===== src/rtl/jb_predict_ctrl.sv =====
// Decode-stage branch/jump control with a bimodal PHT of 2-bit saturating
// counters and a mispredict flush/recovery FSM.
// Optional feature macro: JB_GSHARE_EN (gshare indexing with a global history register).
module jb_predict_ctrl #(
    parameter int unsigned PC_W         = 32,
    parameter int unsigned DEPTH        = 64,
    parameter int unsigned FLUSH_CYCLES = 2,
    parameter logic [1:0]  CTR_INIT     = 2'b01,
    localparam int unsigned IDX_W       = $clog2(DEPTH)
) (
    input  logic             i_clk,
    input  logic             i_rst,
    input  logic             i_valid,
    input  logic [PC_W-1:0]  i_pc,
    input  logic [5:0]       i_instru,
    input  logic [5:0]       i_func,
    input  logic             i_rt,
    input  logic             i_upd_valid,
    input  logic [IDX_W-1:0] i_upd_idx,
    input  logic             i_upd_taken,
    input  logic             i_upd_pred,
    output logic [2:0]       o_bop,
    output logic [1:0]       o_jump,
    output logic             o_aluPC4,
    output logic             o_pred_taken,
    output logic [IDX_W-1:0] o_pred_idx,
    output logic             o_ifstall,
    output logic             o_flush
);

    localparam int unsigned   CNT_W    = (FLUSH_CYCLES > 1) ? $clog2(FLUSH_CYCLES) : 1;
    localparam logic [CNT_W-1:0] CNT_LOAD = CNT_W'(FLUSH_CYCLES - 1);

    typedef enum logic {
        S_IDLE  = 1'b0,
        S_FLUSH = 1'b1
    } state_t;

    state_t           state;
    state_t           state_nxt;
    logic [CNT_W-1:0] cnt;
    logic [CNT_W-1:0] cnt_nxt;
    logic [1:0]       pht [DEPTH];
    logic [IDX_W-1:0] idx;
    logic             mispredict;

    logic [2:0]       dec_bop;
    logic [1:0]       dec_jump;
    logic             dec_link;
    logic             dec_cond;

    // PC bits outside the index field carry no information for prediction
    logic unused_pc_bits;
    assign unused_pc_bits = ^{i_pc[PC_W-1:IDX_W+2], i_pc[1:0]};

    assign mispredict = i_upd_valid && (i_upd_taken != i_upd_pred);

`ifdef JB_GSHARE_EN
    logic [IDX_W-1:0] ghr;

    // Global history: shift in every resolved conditional-branch outcome
    always_ff @(posedge i_clk or posedge i_rst) begin
        if (i_rst) begin
            ghr <= '0;
        end else if (i_upd_valid) begin
            ghr <= {ghr[IDX_W-2:0], i_upd_taken};
        end
    end

    assign idx = i_pc[IDX_W+1:2] ^ ghr;
`else
    assign idx = i_pc[IDX_W+1:2];
`endif

    assign o_pred_idx = idx;

    // PHT training: saturating 2-bit counters, written regardless of FSM state
    always_ff @(posedge i_clk or posedge i_rst) begin
        if (i_rst) begin
            for (int unsigned i = 0; i < DEPTH; i++) begin
                pht[IDX_W'(i)] <= CTR_INIT;
            end
        end else if (i_upd_valid) begin
            if (i_upd_taken) begin
                if (pht[i_upd_idx] != 2'b11) begin
                    pht[i_upd_idx] <= pht[i_upd_idx] + 2'd1;
                end
            end else begin
                if (pht[i_upd_idx] != 2'b00) begin
                    pht[i_upd_idx] <= pht[i_upd_idx] - 2'd1;
                end
            end
        end
    end

    // Opcode decode into branch op, jump select and link flag
    always_comb begin
        dec_bop  = 3'b000;
        dec_jump = 2'b00;
        dec_link = 1'b0;
        dec_cond = 1'b0;
        case (i_instru)
            6'b000100: begin dec_bop = 3'b001; dec_cond = 1'b1; end
            6'b000101: begin dec_bop = 3'b010; dec_cond = 1'b1; end
            6'b000110: begin dec_bop = 3'b011; dec_cond = 1'b1; end
            6'b000111: begin dec_bop = 3'b100; dec_cond = 1'b1; end
            6'b000001: begin
                dec_bop  = i_rt ? 3'b110 : 3'b101;
                dec_cond = 1'b1;
            end
            6'b000010: dec_jump = 2'b01;
            6'b000011: begin dec_jump = 2'b01; dec_link = 1'b1; end
            6'b000000: begin
                if (i_func == 6'b001000) begin
                    dec_jump = 2'b10;
                end
            end
            default:   dec_jump = 2'b11;
        endcase
    end

    // FSM state and flush counter registers
    always_ff @(posedge i_clk or posedge i_rst) begin
        if (i_rst) begin
            state <= S_IDLE;
            cnt   <= '0;
        end else begin
            state <= state_nxt;
            cnt   <= cnt_nxt;
        end
    end

    // Next state: a mispredict (re)arms the flush window from any state
    always_comb begin
        state_nxt = state;
        cnt_nxt   = cnt;
        case (state)
            S_IDLE: begin
                if (mispredict) begin
                    state_nxt = S_FLUSH;
                    cnt_nxt   = CNT_LOAD;
                end
            end
            S_FLUSH: begin
                if (mispredict) begin
                    cnt_nxt = CNT_LOAD;
                end else if (cnt == '0) begin
                    state_nxt = S_IDLE;
                end else begin
                    cnt_nxt = cnt - CNT_W'(1);
                end
            end
            default: begin
                state_nxt = S_IDLE;
                cnt_nxt   = '0;
            end
        endcase
    end

    // Outputs: flush/stall follow the state register; decode is squashed while flushing
    always_comb begin
        o_bop        = 3'b000;
        o_jump       = 2'b00;
        o_aluPC4     = 1'b0;
        o_pred_taken = 1'b0;
        o_flush      = (state == S_FLUSH);
        o_ifstall    = (state == S_FLUSH);
        if ((state == S_IDLE) && i_valid) begin
            o_bop    = dec_bop;
            o_jump   = dec_jump;
            o_aluPC4 = dec_link;
            if (dec_cond) begin
                o_pred_taken = pht[idx][1];
            end else begin
                o_pred_taken = (dec_jump == 2'b01) || (dec_jump == 2'b10);
            end
        end
    end

endmodule


===== config.mk =====
export PLATFORM = ihp-sg13g2
export DESIGN_NAME = jb_predict_ctrl
export DESIGN_NICKNAME = d
export VERILOG_FILES = /design/src/rtl/jb_predict_ctrl.sv
export SDC_FILE = /design/constraint.sdc
export NUM_CORES = 1
export LEC_CHECK = 0
export BUFFER_PORTS_ARGS = -buffer_cell sg13g2_buf_2
export CORE_UTILIZATION = 62
export DETAILED_ROUTE_END_ITERATION = 8
export PLACE_DENSITY = 0.83
export RECOVER_POWER = 25
export REMOVE_ABC_BUFFERS = 1
export SLEW_MARGIN = 20
export SYNTH_ARGS = -nofsm -noshare
export SYNTH_HDL_FRONTEND = slang
export SYNTH_SLANG_ARGS = --single-unit

===== constraint.sdc =====
create_clock -name i_clk -period 2.8 [get_ports i_clk]
set_input_delay 0.14 -clock i_clk [delete_from_list [all_inputs] [get_ports i_clk]]
set_output_delay 0.14 -clock i_clk [all_outputs]
set_load 0.02 [all_outputs]

# --- Word level (Yosys, flattened, before mapping) ---
# Cells that the tools add are included.
word_totals:
  regBits: 130
  input_bits: 57
  out_inout_bits: 15
op_classes:
  n_addsub: 3
  order_cmp: 3
  n_eq_ne: 14
  mux: 32
  bitwise: 3
  reduce_logical: 10
op_table:
  columns: ["operator", "count"]
  rows:
  - ["2-to-1 mux 128 bit", 3]
  - ["bitwise mux 128 bit", 2]
  - ["binary-select mux 2 bit (select 6 bit)", 2]
  - ["== test 6 x 3 -> 1 bit (second input constant)", 4]
  - ["2-to-1 mux 2 bit", 8]
  - ["one-hot mux 3 bit (5 select lines)", 1]
  - [">= comparator 7 bit (second input constant)", 2]
  - ["NOT 6 -> 7 bit", 2]
  - ["demux 2 bit (select 6 bit)", 1]
  - ["== test 6 x 2 -> 1 bit (second input constant)", 2]
  - ["2-to-1 mux 1 bit", 11]
  - ["less-than comparator 7 x 1 -> 1 bit (second input constant)", 1]
  - ["== test 6 x 1 -> 1 bit (second input constant)", 1]
  - ["== test 6 x 4 -> 1 bit (second input constant)", 1]
  - ["zero test 6 bit", 1]
  - ["one-hot mux 2 bit (3 select lines)", 1]
  - ["OR reduction 5 bit", 1]
  - ["inequality test 2 bit (second input constant)", 2]
  - ["one-hot mux 1 bit (2 select lines)", 2]
  - ["nonzero test 2 bit", 2]
  - ["logical AND 1 bit", 3]
  - ["2-to-1 mux 3 bit", 1]
  - ["AND reduction 3 bit", 1]
  - ["adder 2 x 1 -> 2 bit (second input constant)", 1]
  - ["other kinds (9)", 9]

# --- Depth between registers and ports, before layout ---
# Gate-level depths: netlist of the first run.
depth:
  depth_word: 8
  depth_mapped: 15

# --- Worst setup path after synthesis of the first run ---
# OpenSTA, ideal clock, no wires.
synth_path:
  path_type: "input-to-reg"
  from: "in i_upd_idx[0]"
  to: "reg pht[83] (netlist name)"
  setup_time_ns: 0.139
  arrival_ns: 1.482
  required_ns: 2.661
  slack_ns: 1.179
  cell_stages: 14
  n_path_buf: 6
  cell_sequence: "buf_16 > buf_16 > buf_16 > mux2_1 > a221oi_1 > a21oi_1 > o21ai_1 > and4_1 > buf_8 > a21o_2 > buf_8 > buf_4 > o21ai_1 > a221oi_1"
synth_between:
  elab_chain_len: 8
  word_cells_on_any_way: 21
  cone_classes: "2 x add/sub; 2 x order compare; 2 x eq/ne; 10 x mux; 1 x bitwise; 4 x reduce/logical"
synth_lines:
  columns: ["element", "line_no", "rtl"]
  rows:
  - ["start: declaration", "19", "input logic [IDX_W-1:0] i_upd_idx,"]
  - ["NOT 6 -> 7 bit (not written as such) (*)", null, null]
  - ["binary-select mux 2 bit (select 6 bit), or another cell as far along", null, null]
  - ["2-to-1 mux 2 bit (not written as such) / logical AND 1 bit (equally long branches)", null, null]
  - ["2-to-1 mux 2 bit, on equally long branches", null, null]
  - ["subtractor 2 x 1 -> 2 bit, or another cell as far along", "90", "pht[i_upd_idx] <= pht[i_upd_idx] - 2'd1;"]
  - ["bitwise mux 128 bit, on equally long branches", "90, 86", null]
  - ["2-to-1 mux 128 bit, on equally long branches", "89, 85", null]
  - ["2-to-1 mux 128 bit", "84", "if (i_upd_taken) begin"]
  - ["end signal: indexed assignment", "86", "pht[i_upd_idx] <= pht[i_upd_idx] + 2'd1;"]
  - ["end signal: indexed assignment", "90", null]
  - ["end: declaration", "43", "logic [1:0] pht [DEPTH];"]
# Every way passes the cells marked *; elsewhere a longest branch is shown, timed or not. The select of a mux whose other input is x is not followed.
# A chain may end at the register's enable or synchronous reset.

# --- Final worst setup path of the first run ---
layout_path:
  from: "in i_upd_idx[2]"
  to: "reg pht[70] (netlist name)"
# The elaborated chain is that of the path after synthesis.

==> results of run 1 <==
==> cells by family after synthesis <==
| kind of cell | count (synthesis) |
|---|---|
| compound gates | 437 |
| xor+xnor | 3 |
| buf+inv | 153 |
| flops | 130 |
| mux | 54 |
| simple gates | 283 |
==> final timing paths <==
kind	from	end	cells after the start
worst max-delay path	i_upd_idx[2]	pht[70]	16
max in group asynchronous	i_rst	cnt	5
worst max register to register	pht[8]	pht[19]	12
worst min register to register	o_flush	cnt	1
worst min-delay path	i_upd_pred	cnt	4
min in group asynchronous	i_rst	pht[60]	2
==> critical path: stages <==
cell             delay, ns
sg13g2_buf_2          0.13
sg13g2_buf_2          0.16
sg13g2_buf_1          0.21
sg13g2_nand2b_1       0.18
sg13g2_o21ai_1        0.15
sg13g2_a21oi_1        0.07
sg13g2_o21ai_1        0.12
sg13g2_a22oi_1        0.21
sg13g2_buf_1          0.20
sg13g2_buf_2          0.14
sg13g2_nand2_1        0.07
sg13g2_buf_2          0.16
sg13g2_buf_2          0.15
sg13g2_buf_1          0.19
sg13g2_a22oi_1        0.11
sg13g2_o21ai_1        0.13
==> registers in the layout, indices dropped and copies added, names as in the netlist <==
register,count
pht,128
cnt,1
o_flush,1
==> layout by cell type (no fill, tap or decap), types with 2 or more instances in the layout <==
master and count:
sg13g2_nor2_1 83, sg13g2_buf_8 34, sg13g2_dfrbpq_1 130, sg13g2_buf_16 16
sg13g2_nor4_1 2, sg13g2_nor2b_1 8, sg13g2_a22oi_1 136, sg13g2_buf_1 183
sg13g2_mux2_1 15, sg13g2_nand2_1 19, sg13g2_xor2_1 3, sg13g2_nand3b_1 2
sg13g2_inv_1 12, sg13g2_and2_1 4, sg13g2_or2_1 3, sg13g2_nand3_1 73
sg13g2_nand2b_1 11, sg13g2_mux4_1 39, sg13g2_a21oi_1 80, sg13g2_buf_2 53
sg13g2_nand4_1 66, sg13g2_a221oi_1 70, sg13g2_nor3_1 8, sg13g2_o21ai_1 148
==> power groups by stage <==
stage               Clock, mW  Combinational (mW)  Sequential (mW)
floorplan                   0               0.496             2.78
global placement            0               0.750             2.81
detailed placement          0               0.775             2.81
CTS                      2.40               0.784             2.80
global route             2.50               0.865             2.82
finish                   2.40               0.802             2.81
==> per-stage QoR <==
step | cells | cell area (µm²) | total power, mW | setup TNS (ns)
2_1_floorplan | 918 | 15400 | 3.28 | -573.03
3_3_place_gp | 1155 | 17200 | 3.56 | 0
3_5_place_dp | 1155 | 17200 | 3.59 | 0
4_1_cts | 1207 | 18700 | 5.99 | 0
5_1_grt | 1207 | 18700 | 6.18 | 0
6_report | 1207 | 18700 | 6.01 | 0
==> area by class of cell <==
type / count / area (µm²) / share of cell area (%)
inverters: 11 / 61.7 / 0.329
clock buffers: 49 / 1500 / 8.03
clock inverters: 2 / 10.9 / 0.0581
flip-flops and latches: 130 / 6370 / 34.0
multi-input cells: 777 / 8940 / 47.7
repair buffers: 238 / 1850 / 9.87
==> layer usage <==
layer   global-route usage [%]  part of all wire (%)  up-vias
Metal5                       0                 0.081        -
Metal4                    1.43                    11        8
Metal3                    21.1                    45      710
Metal2                    32.9                    44     4577
Metal1                       -                     -     4596
==> what timing repair did <==
action                                  CTS  global route
setup buffers                             0             0
hold buffers                              1             0
endpoints found under the setup margin    0             0
hold endpoints to repair                  2             0
==> flow_summary.json, run 1 <==
{
  "seq_area_frac_synth_pct": 37.2,
  "top_level_ports": 72,
  "initial_drc_count": 1058,
  "synth_largest_type_area_fraction_pct": 37.2,
  "drt_wl_total_mm": 40.7,
  "dp_hpwl_mm": 29.1,
  "muxShareOfSynthArea_pct": 10.3,
  "clockRootBuffer": "sg13g2_buf_8",
  "worstMarginPinSlew_ns": 0.479,
  "timing.max_slew.rel_slack_pct": 80.9,
  "post-route-worst-setup-slack_ns": 0.484,
  "detail_route.wl_per_cell_um": 33.7,
  "crit_path_max_fanout": 8,
  "avgSynthCellArea_um2": 16.1,
  "number_of_violations_of_the_max_capacitance_limit": 0,
  "mapped_cell_area_um2": 17100,
  "synthesis.instances": 1060,
  "design.final.nets": 1264,
  "floorplan.core_area_um2": 26900,
  "routed_via_density": 8.19,
  "die-area_um2": 40500,
  "failed_checks": "fanout limit",
  "most_frequent_cell_after_synthesis": "sg13g2_o21ai_1",
  "timing.hold.worst.class": "input port to register",
  "final_layout_fill_cell_count": 1244,
  "postSynth.topFlopCell": "sg13g2_dfrbpq_1",
  "numPortBuffers": 45,
  "timing_worst_setup_path_type": "input port to register",
  "antenna_left": 0,
  "clock_sink_count": 130,
  "final_cycle_utilization_of_the_critical_path_pct": 82.7,
  "r2r_slack_ns": 0.55,
  "cts_htree_levels": 5,
  "initial_utilization_pct": 63.6,
  "via_count_of_the_first_global_routing_pass": 9387,
  "timing.fmax_ghz": 0.432,
  "cts_repair_resize_count": 0,
  "drt_first_pass_iters": 6,
  "layout-drive-gt1-share_pct": 8.95,
  "dr_total_vias": 9891,
  "worst_skew_pair.late_latency_ns": 0.38,
  "timing_hold_violations_final": 0,
  "drc": 0,
  "die_extent_in_x_um": 201,
  "switchingPower_mw": 1.32,
  "outcome": "finished with violations",
  "grt_max_degree": 17,
  "finalSetupViolations": 0,
  "metal4_length_mm": 4.36,
  "clock_tree.buffer_depth": 3,
  "pwr-share-seq_pct": 46.7,
  "antenna_found_initial": 0,
  "cts_tree": "built",
  "internal_power_mw": 4.69,
  "max_fanout_violation_count": 1,
  "drv_slew": 0,
  "combinationalPowerShare_pct": 13.3,
  "worst_setup_path_end_kind": "register",
  "synth_largest_area_cell": "sg13g2_dfrbpq_1",
  "cts-buffers-inserted": 49,
  "clk_transition_reported_paths_ns": 0.02,
  "setup_slack_placement_ns": 0.281,
  "pwr-share-clk_pct": 40.0,
  "complex_gate_fraction_of_the_synthesized_area_pct": 26.9,
  "ir_drop_mv": 9.07,
  "insertedDiodeCount": 0,
  "leakage_nw": 635,
  "power.switching_fraction_pct": 21.9,
  "period_minus_slack_ns": 2.32,
  "largest_family_of_logic_cells_by_synthesized_area": "compound AO/OA/AOI/OAI gates",
  "setup.worst_path.start_class": "input port",
  "power_density_nw_per_um2": 321,
  "routed_wire_length_on_metal3_mm": 18.3,
  "post_synth_main_area_contributors": "sg13g2_dfrbpq_1 (37%), sg13g2_mux4_1 (8.7%), sg13g2_a22oi_1 (8.6%)",
  "final.hold.worst_slack_ns": 0.0178,
  "grt_remaining_overflow": 0,
  "synth.ff_latch_count": 130,
  "clock_skew_ns": 0.00898,
  "post_synth_xor_area_fraction_pct": 0.254,
  "area.growth.synth_to_final_pct": 9.42,
  "rsz0062_at_grt": "false",
  "timing.critical_path.required_ns": 3.03,
  "ys.warnings.count": 1,
  "global_route_wire_length_before_repair_mm": 63.5,
  "synth_commonest_cells": "sg13g2_o21ai_1 (148), sg13g2_a22oi_1 (136), sg13g2_dfrbpq_1 (130)",
  "drt_metal2_wl_mm": 18.0,
  "num_tap_cells": 0,
  "gp_congestion": 0.470,
  "post_synth_num_cell_types": 33,
  "placementRows": 43,
  "crit_arrival_ns": 2.55,
  "total_global_route_track_usage_pct": 13.5,
  "layout.core_utilization_pct": 69.6,
  "y_dimension_of_the_die_um": 201,
  "synth-simple-area-share_pct": 14.8
}
(Power assumes the default switching activity.)
==> run 2, diff against run 1 <==
--- a/config.mk
+++ b/config.mk
@@ -6,9 +6,9 @@
 export NUM_CORES = 1
 export LEC_CHECK = 0
 export BUFFER_PORTS_ARGS = -buffer_cell sg13g2_buf_2
-export CORE_UTILIZATION = 62
+export CORE_UTILIZATION = 56
 export DETAILED_ROUTE_END_ITERATION = 8
-export PLACE_DENSITY = 0.83
+export PLACE_DENSITY = 0.79
 export RECOVER_POWER = 25
 export REMOVE_ABC_BUFFERS = 1
 export SLEW_MARGIN = 20
==> constraint.sdc (replaced) <==
create_clock -name i_clk -period 2.1 [get_ports i_clk]
set_input_delay 0.105 -clock i_clk [delete_from_list [all_inputs] [get_ports i_clk]]
set_output_delay 0.105 -clock i_clk [all_outputs]
set_load 0.02 [all_outputs]
==> flow_summary.json, run 2 (synthesis gave the netlist of run 1 again) <==
{
  "outcome": "finished with violations",
  "failed_checks": "fanout limit",
  "y_dimension_of_the_die_um": 210,
  "grt_remaining_overflow": 0,
  "crit_arrival_ns": 2.25,
  "finalSetupViolations": 0,
  "number_of_violations_of_the_max_capacitance_limit": 0,
  "insertedDiodeCount": 0,
  "largest-register": "pht",
  "clock_tree.buffer_depth": 3,
  "die_extent_in_x_um": 210,
  "drt_wl_total_mm": 41.6,
  "timing.max_slew.rel_slack_pct": 85.8,
  "power_density_nw_per_um2": 409,
  "final_cycle_utilization_of_the_critical_path_pct": 95.6,
  "initial_drc_count": 951,
  "crit_path_max_fanout": 8,
  "dr_total_vias": 10300,
  "cts_htree_levels": 5,
  "top_level_ports": 72,
  "drt_first_pass_iters": 5,
  "clockRootBuffer": "sg13g2_buf_8",
  "leakage_nw": 753,
  "antenna_found_initial": 0,
  "timing_hold_violations_final": 0,
  "max_fanout_violation_count": 1,
  "metal4_length_mm": 4.39,
  "clock_sink_count": 130,
  "die-area_um2": 44000,
  "drv_slew": 0,
  "clk_transition_reported_paths_ns": 0.02,
  "worstMarginPinSlew_ns": 0.357,
  "placementRows": 45,
  "via_count_of_the_first_global_routing_pass": 9548,
  "global_route_wire_length_before_repair_mm": 64.3,
  "total_global_route_track_usage_pct": 12.3,
  "timing.critical_path.required_ns": 2.34,
  "drc": 0,
  "dp_cells": 1233,
  "layout-drive-gt1-share_pct": 13.4,
  "fin_setup_tns_ns": 0,
  "num_tap_cells": 0,
  "detail_route.wl_per_cell_um": 32.3,
  "design.final.nets": 1343,
  "post_layout_nonfiller_instances": 1286,
  "numPortBuffers": 45,
  "rsz0062_at_grt": "false",
  "worst_skew_pair.late_latency_ns": 0.38,
  "initial_utilization_pct": 57.8,
  "clock_skew_ns": 0.00646,
  "drt_metal2_wl_mm": 18.9,
  "timing.fmax_ghz": 0.498,
  "gp_congestion": 0.535,
  "period_minus_slack_ns": 2.01,
  "antenna_left": 0,
  "area.growth.synth_to_final_pct": 16.2,
  "grt_max_degree": 17,
  "routed_via_density": 7.99,
  "cts-buffers-inserted": 49,
  "layout.cells.most_common_list": "sg13g2_buf_1 (197), sg13g2_o21ai_1 (148), sg13g2_a22oi_1 (136)",
  "layout.core_utilization_pct": 67.1,
  "cts.repair_timing.setup_buffer_count": 0,
  "layout_commonest_cell": "sg13g2_buf_1",
  "timing.hold.worst.class": "input port to async pin",
  "timing_worst_setup_path_type": "register to register",
  "routed_wire_length_on_metal3_mm": 18.2,
  "dp_hpwl_mm": 31.0,
  "cts_tree": "built",
  "largest_reg_flops": 128,
  "worst_setup_path_end_kind": "register",
  "setup.worst_path.start_class": "register",
  "floorplan.core_area_um2": 29600,
  "ir_drop_mv": 9.75
}
==> run 2: cell types whose count changed in the layout (fill, tap and decap cells not counted), sizes merged <==
cell	previous run	this run
dlygate4sd3	1	2
buf	286	364
==> run 2: layout make-up <==
class | instances | area (µm²)
Clock buffer | 49 | 1500
Clock inverter | 2 | 10.9
Fill cell | 1423 | 9740
Inverter | 11 | 61.7
Multi-Input combinational cell | 777 | 8940
Sequential cell | 130 | 6370
Timing Repair Buffer | 317 | 3010
==> run 2: per-layer routing <==
layer | track usage, % | vias to the layer above | part of all wire, %
Metal1 | - | 4761 | -
Metal2 | 30.5 | 4756 | 45
Metal3 | 19.2 | 739 | 44
Metal4 | 0.961 | 15 | 11
Metal5 | 0 | - | 0.21
==> run 2: per-stage QoR <==
stage | area (µm²) | power (mW) | hold slack [ns] | setup WS (ns)
2_1_floorplan | 15400 | 4.37 | 0.186 | -5.31
3_3_place_gp | 18400 | 4.88 | 0.286 | -0.00187
3_5_place_dp | 18400 | 4.92 | 0.290 | -0.0329
4_1_cts | 19900 | 8.13 | 0.0257 | 0.114
5_1_grt | 19900 | 8.38 | 0.0273 | 0.0242
6_report | 19900 | 8.14 | 0.0591 | 0.0933
==> run 2: worst paths after layout <==
kind	from	endpoint	slack, ns	cells after the start
max	pht[124]	pht[92]	0.09	11
min	i_rst	pht[48]	0.06	2
max reg2reg	pht[124]	pht[92]	0.09	11
min reg2reg	o_flush	cnt	0.29	1
max in group asynchronous	i_rst	o_flush	1.28	5
min in group i_clk	i_upd_taken	pht[6]	0.09	3
==> run 2: report_power, final <==
group	total (mW)	internal, mW	switching, mW
clock	3.20	2.26	0.940
combinational	1.20	0.564	0.638
sequential	3.74	3.55	0.192
total	8.14	6.37	1.77
==> run 2: worst max-delay path: stages (launching register included) <==
cell and delay, ns:
sg13g2_dfrbpq_1 0.20, sg13g2_mux4_1 0.21, sg13g2_mux2_1 0.12, sg13g2_nor2_1 0.05, sg13g2_or4_1 0.22, sg13g2_a221oi_1 0.17
sg13g2_buf_2 0.21, sg13g2_buf_1 0.15, sg13g2_buf_1 0.21, sg13g2_nand3_1 0.15, sg13g2_a22oi_1 0.12, sg13g2_o21ai_1 0.08
==> run 2: what timing repair did <==
action | 4_1_cts | 5_1_grt
hold endpoints to repair | 2 | 0
hold buffers | 2 | 0
endpoints found under the setup margin | 0 | 16
resized for setup | 0 | 3
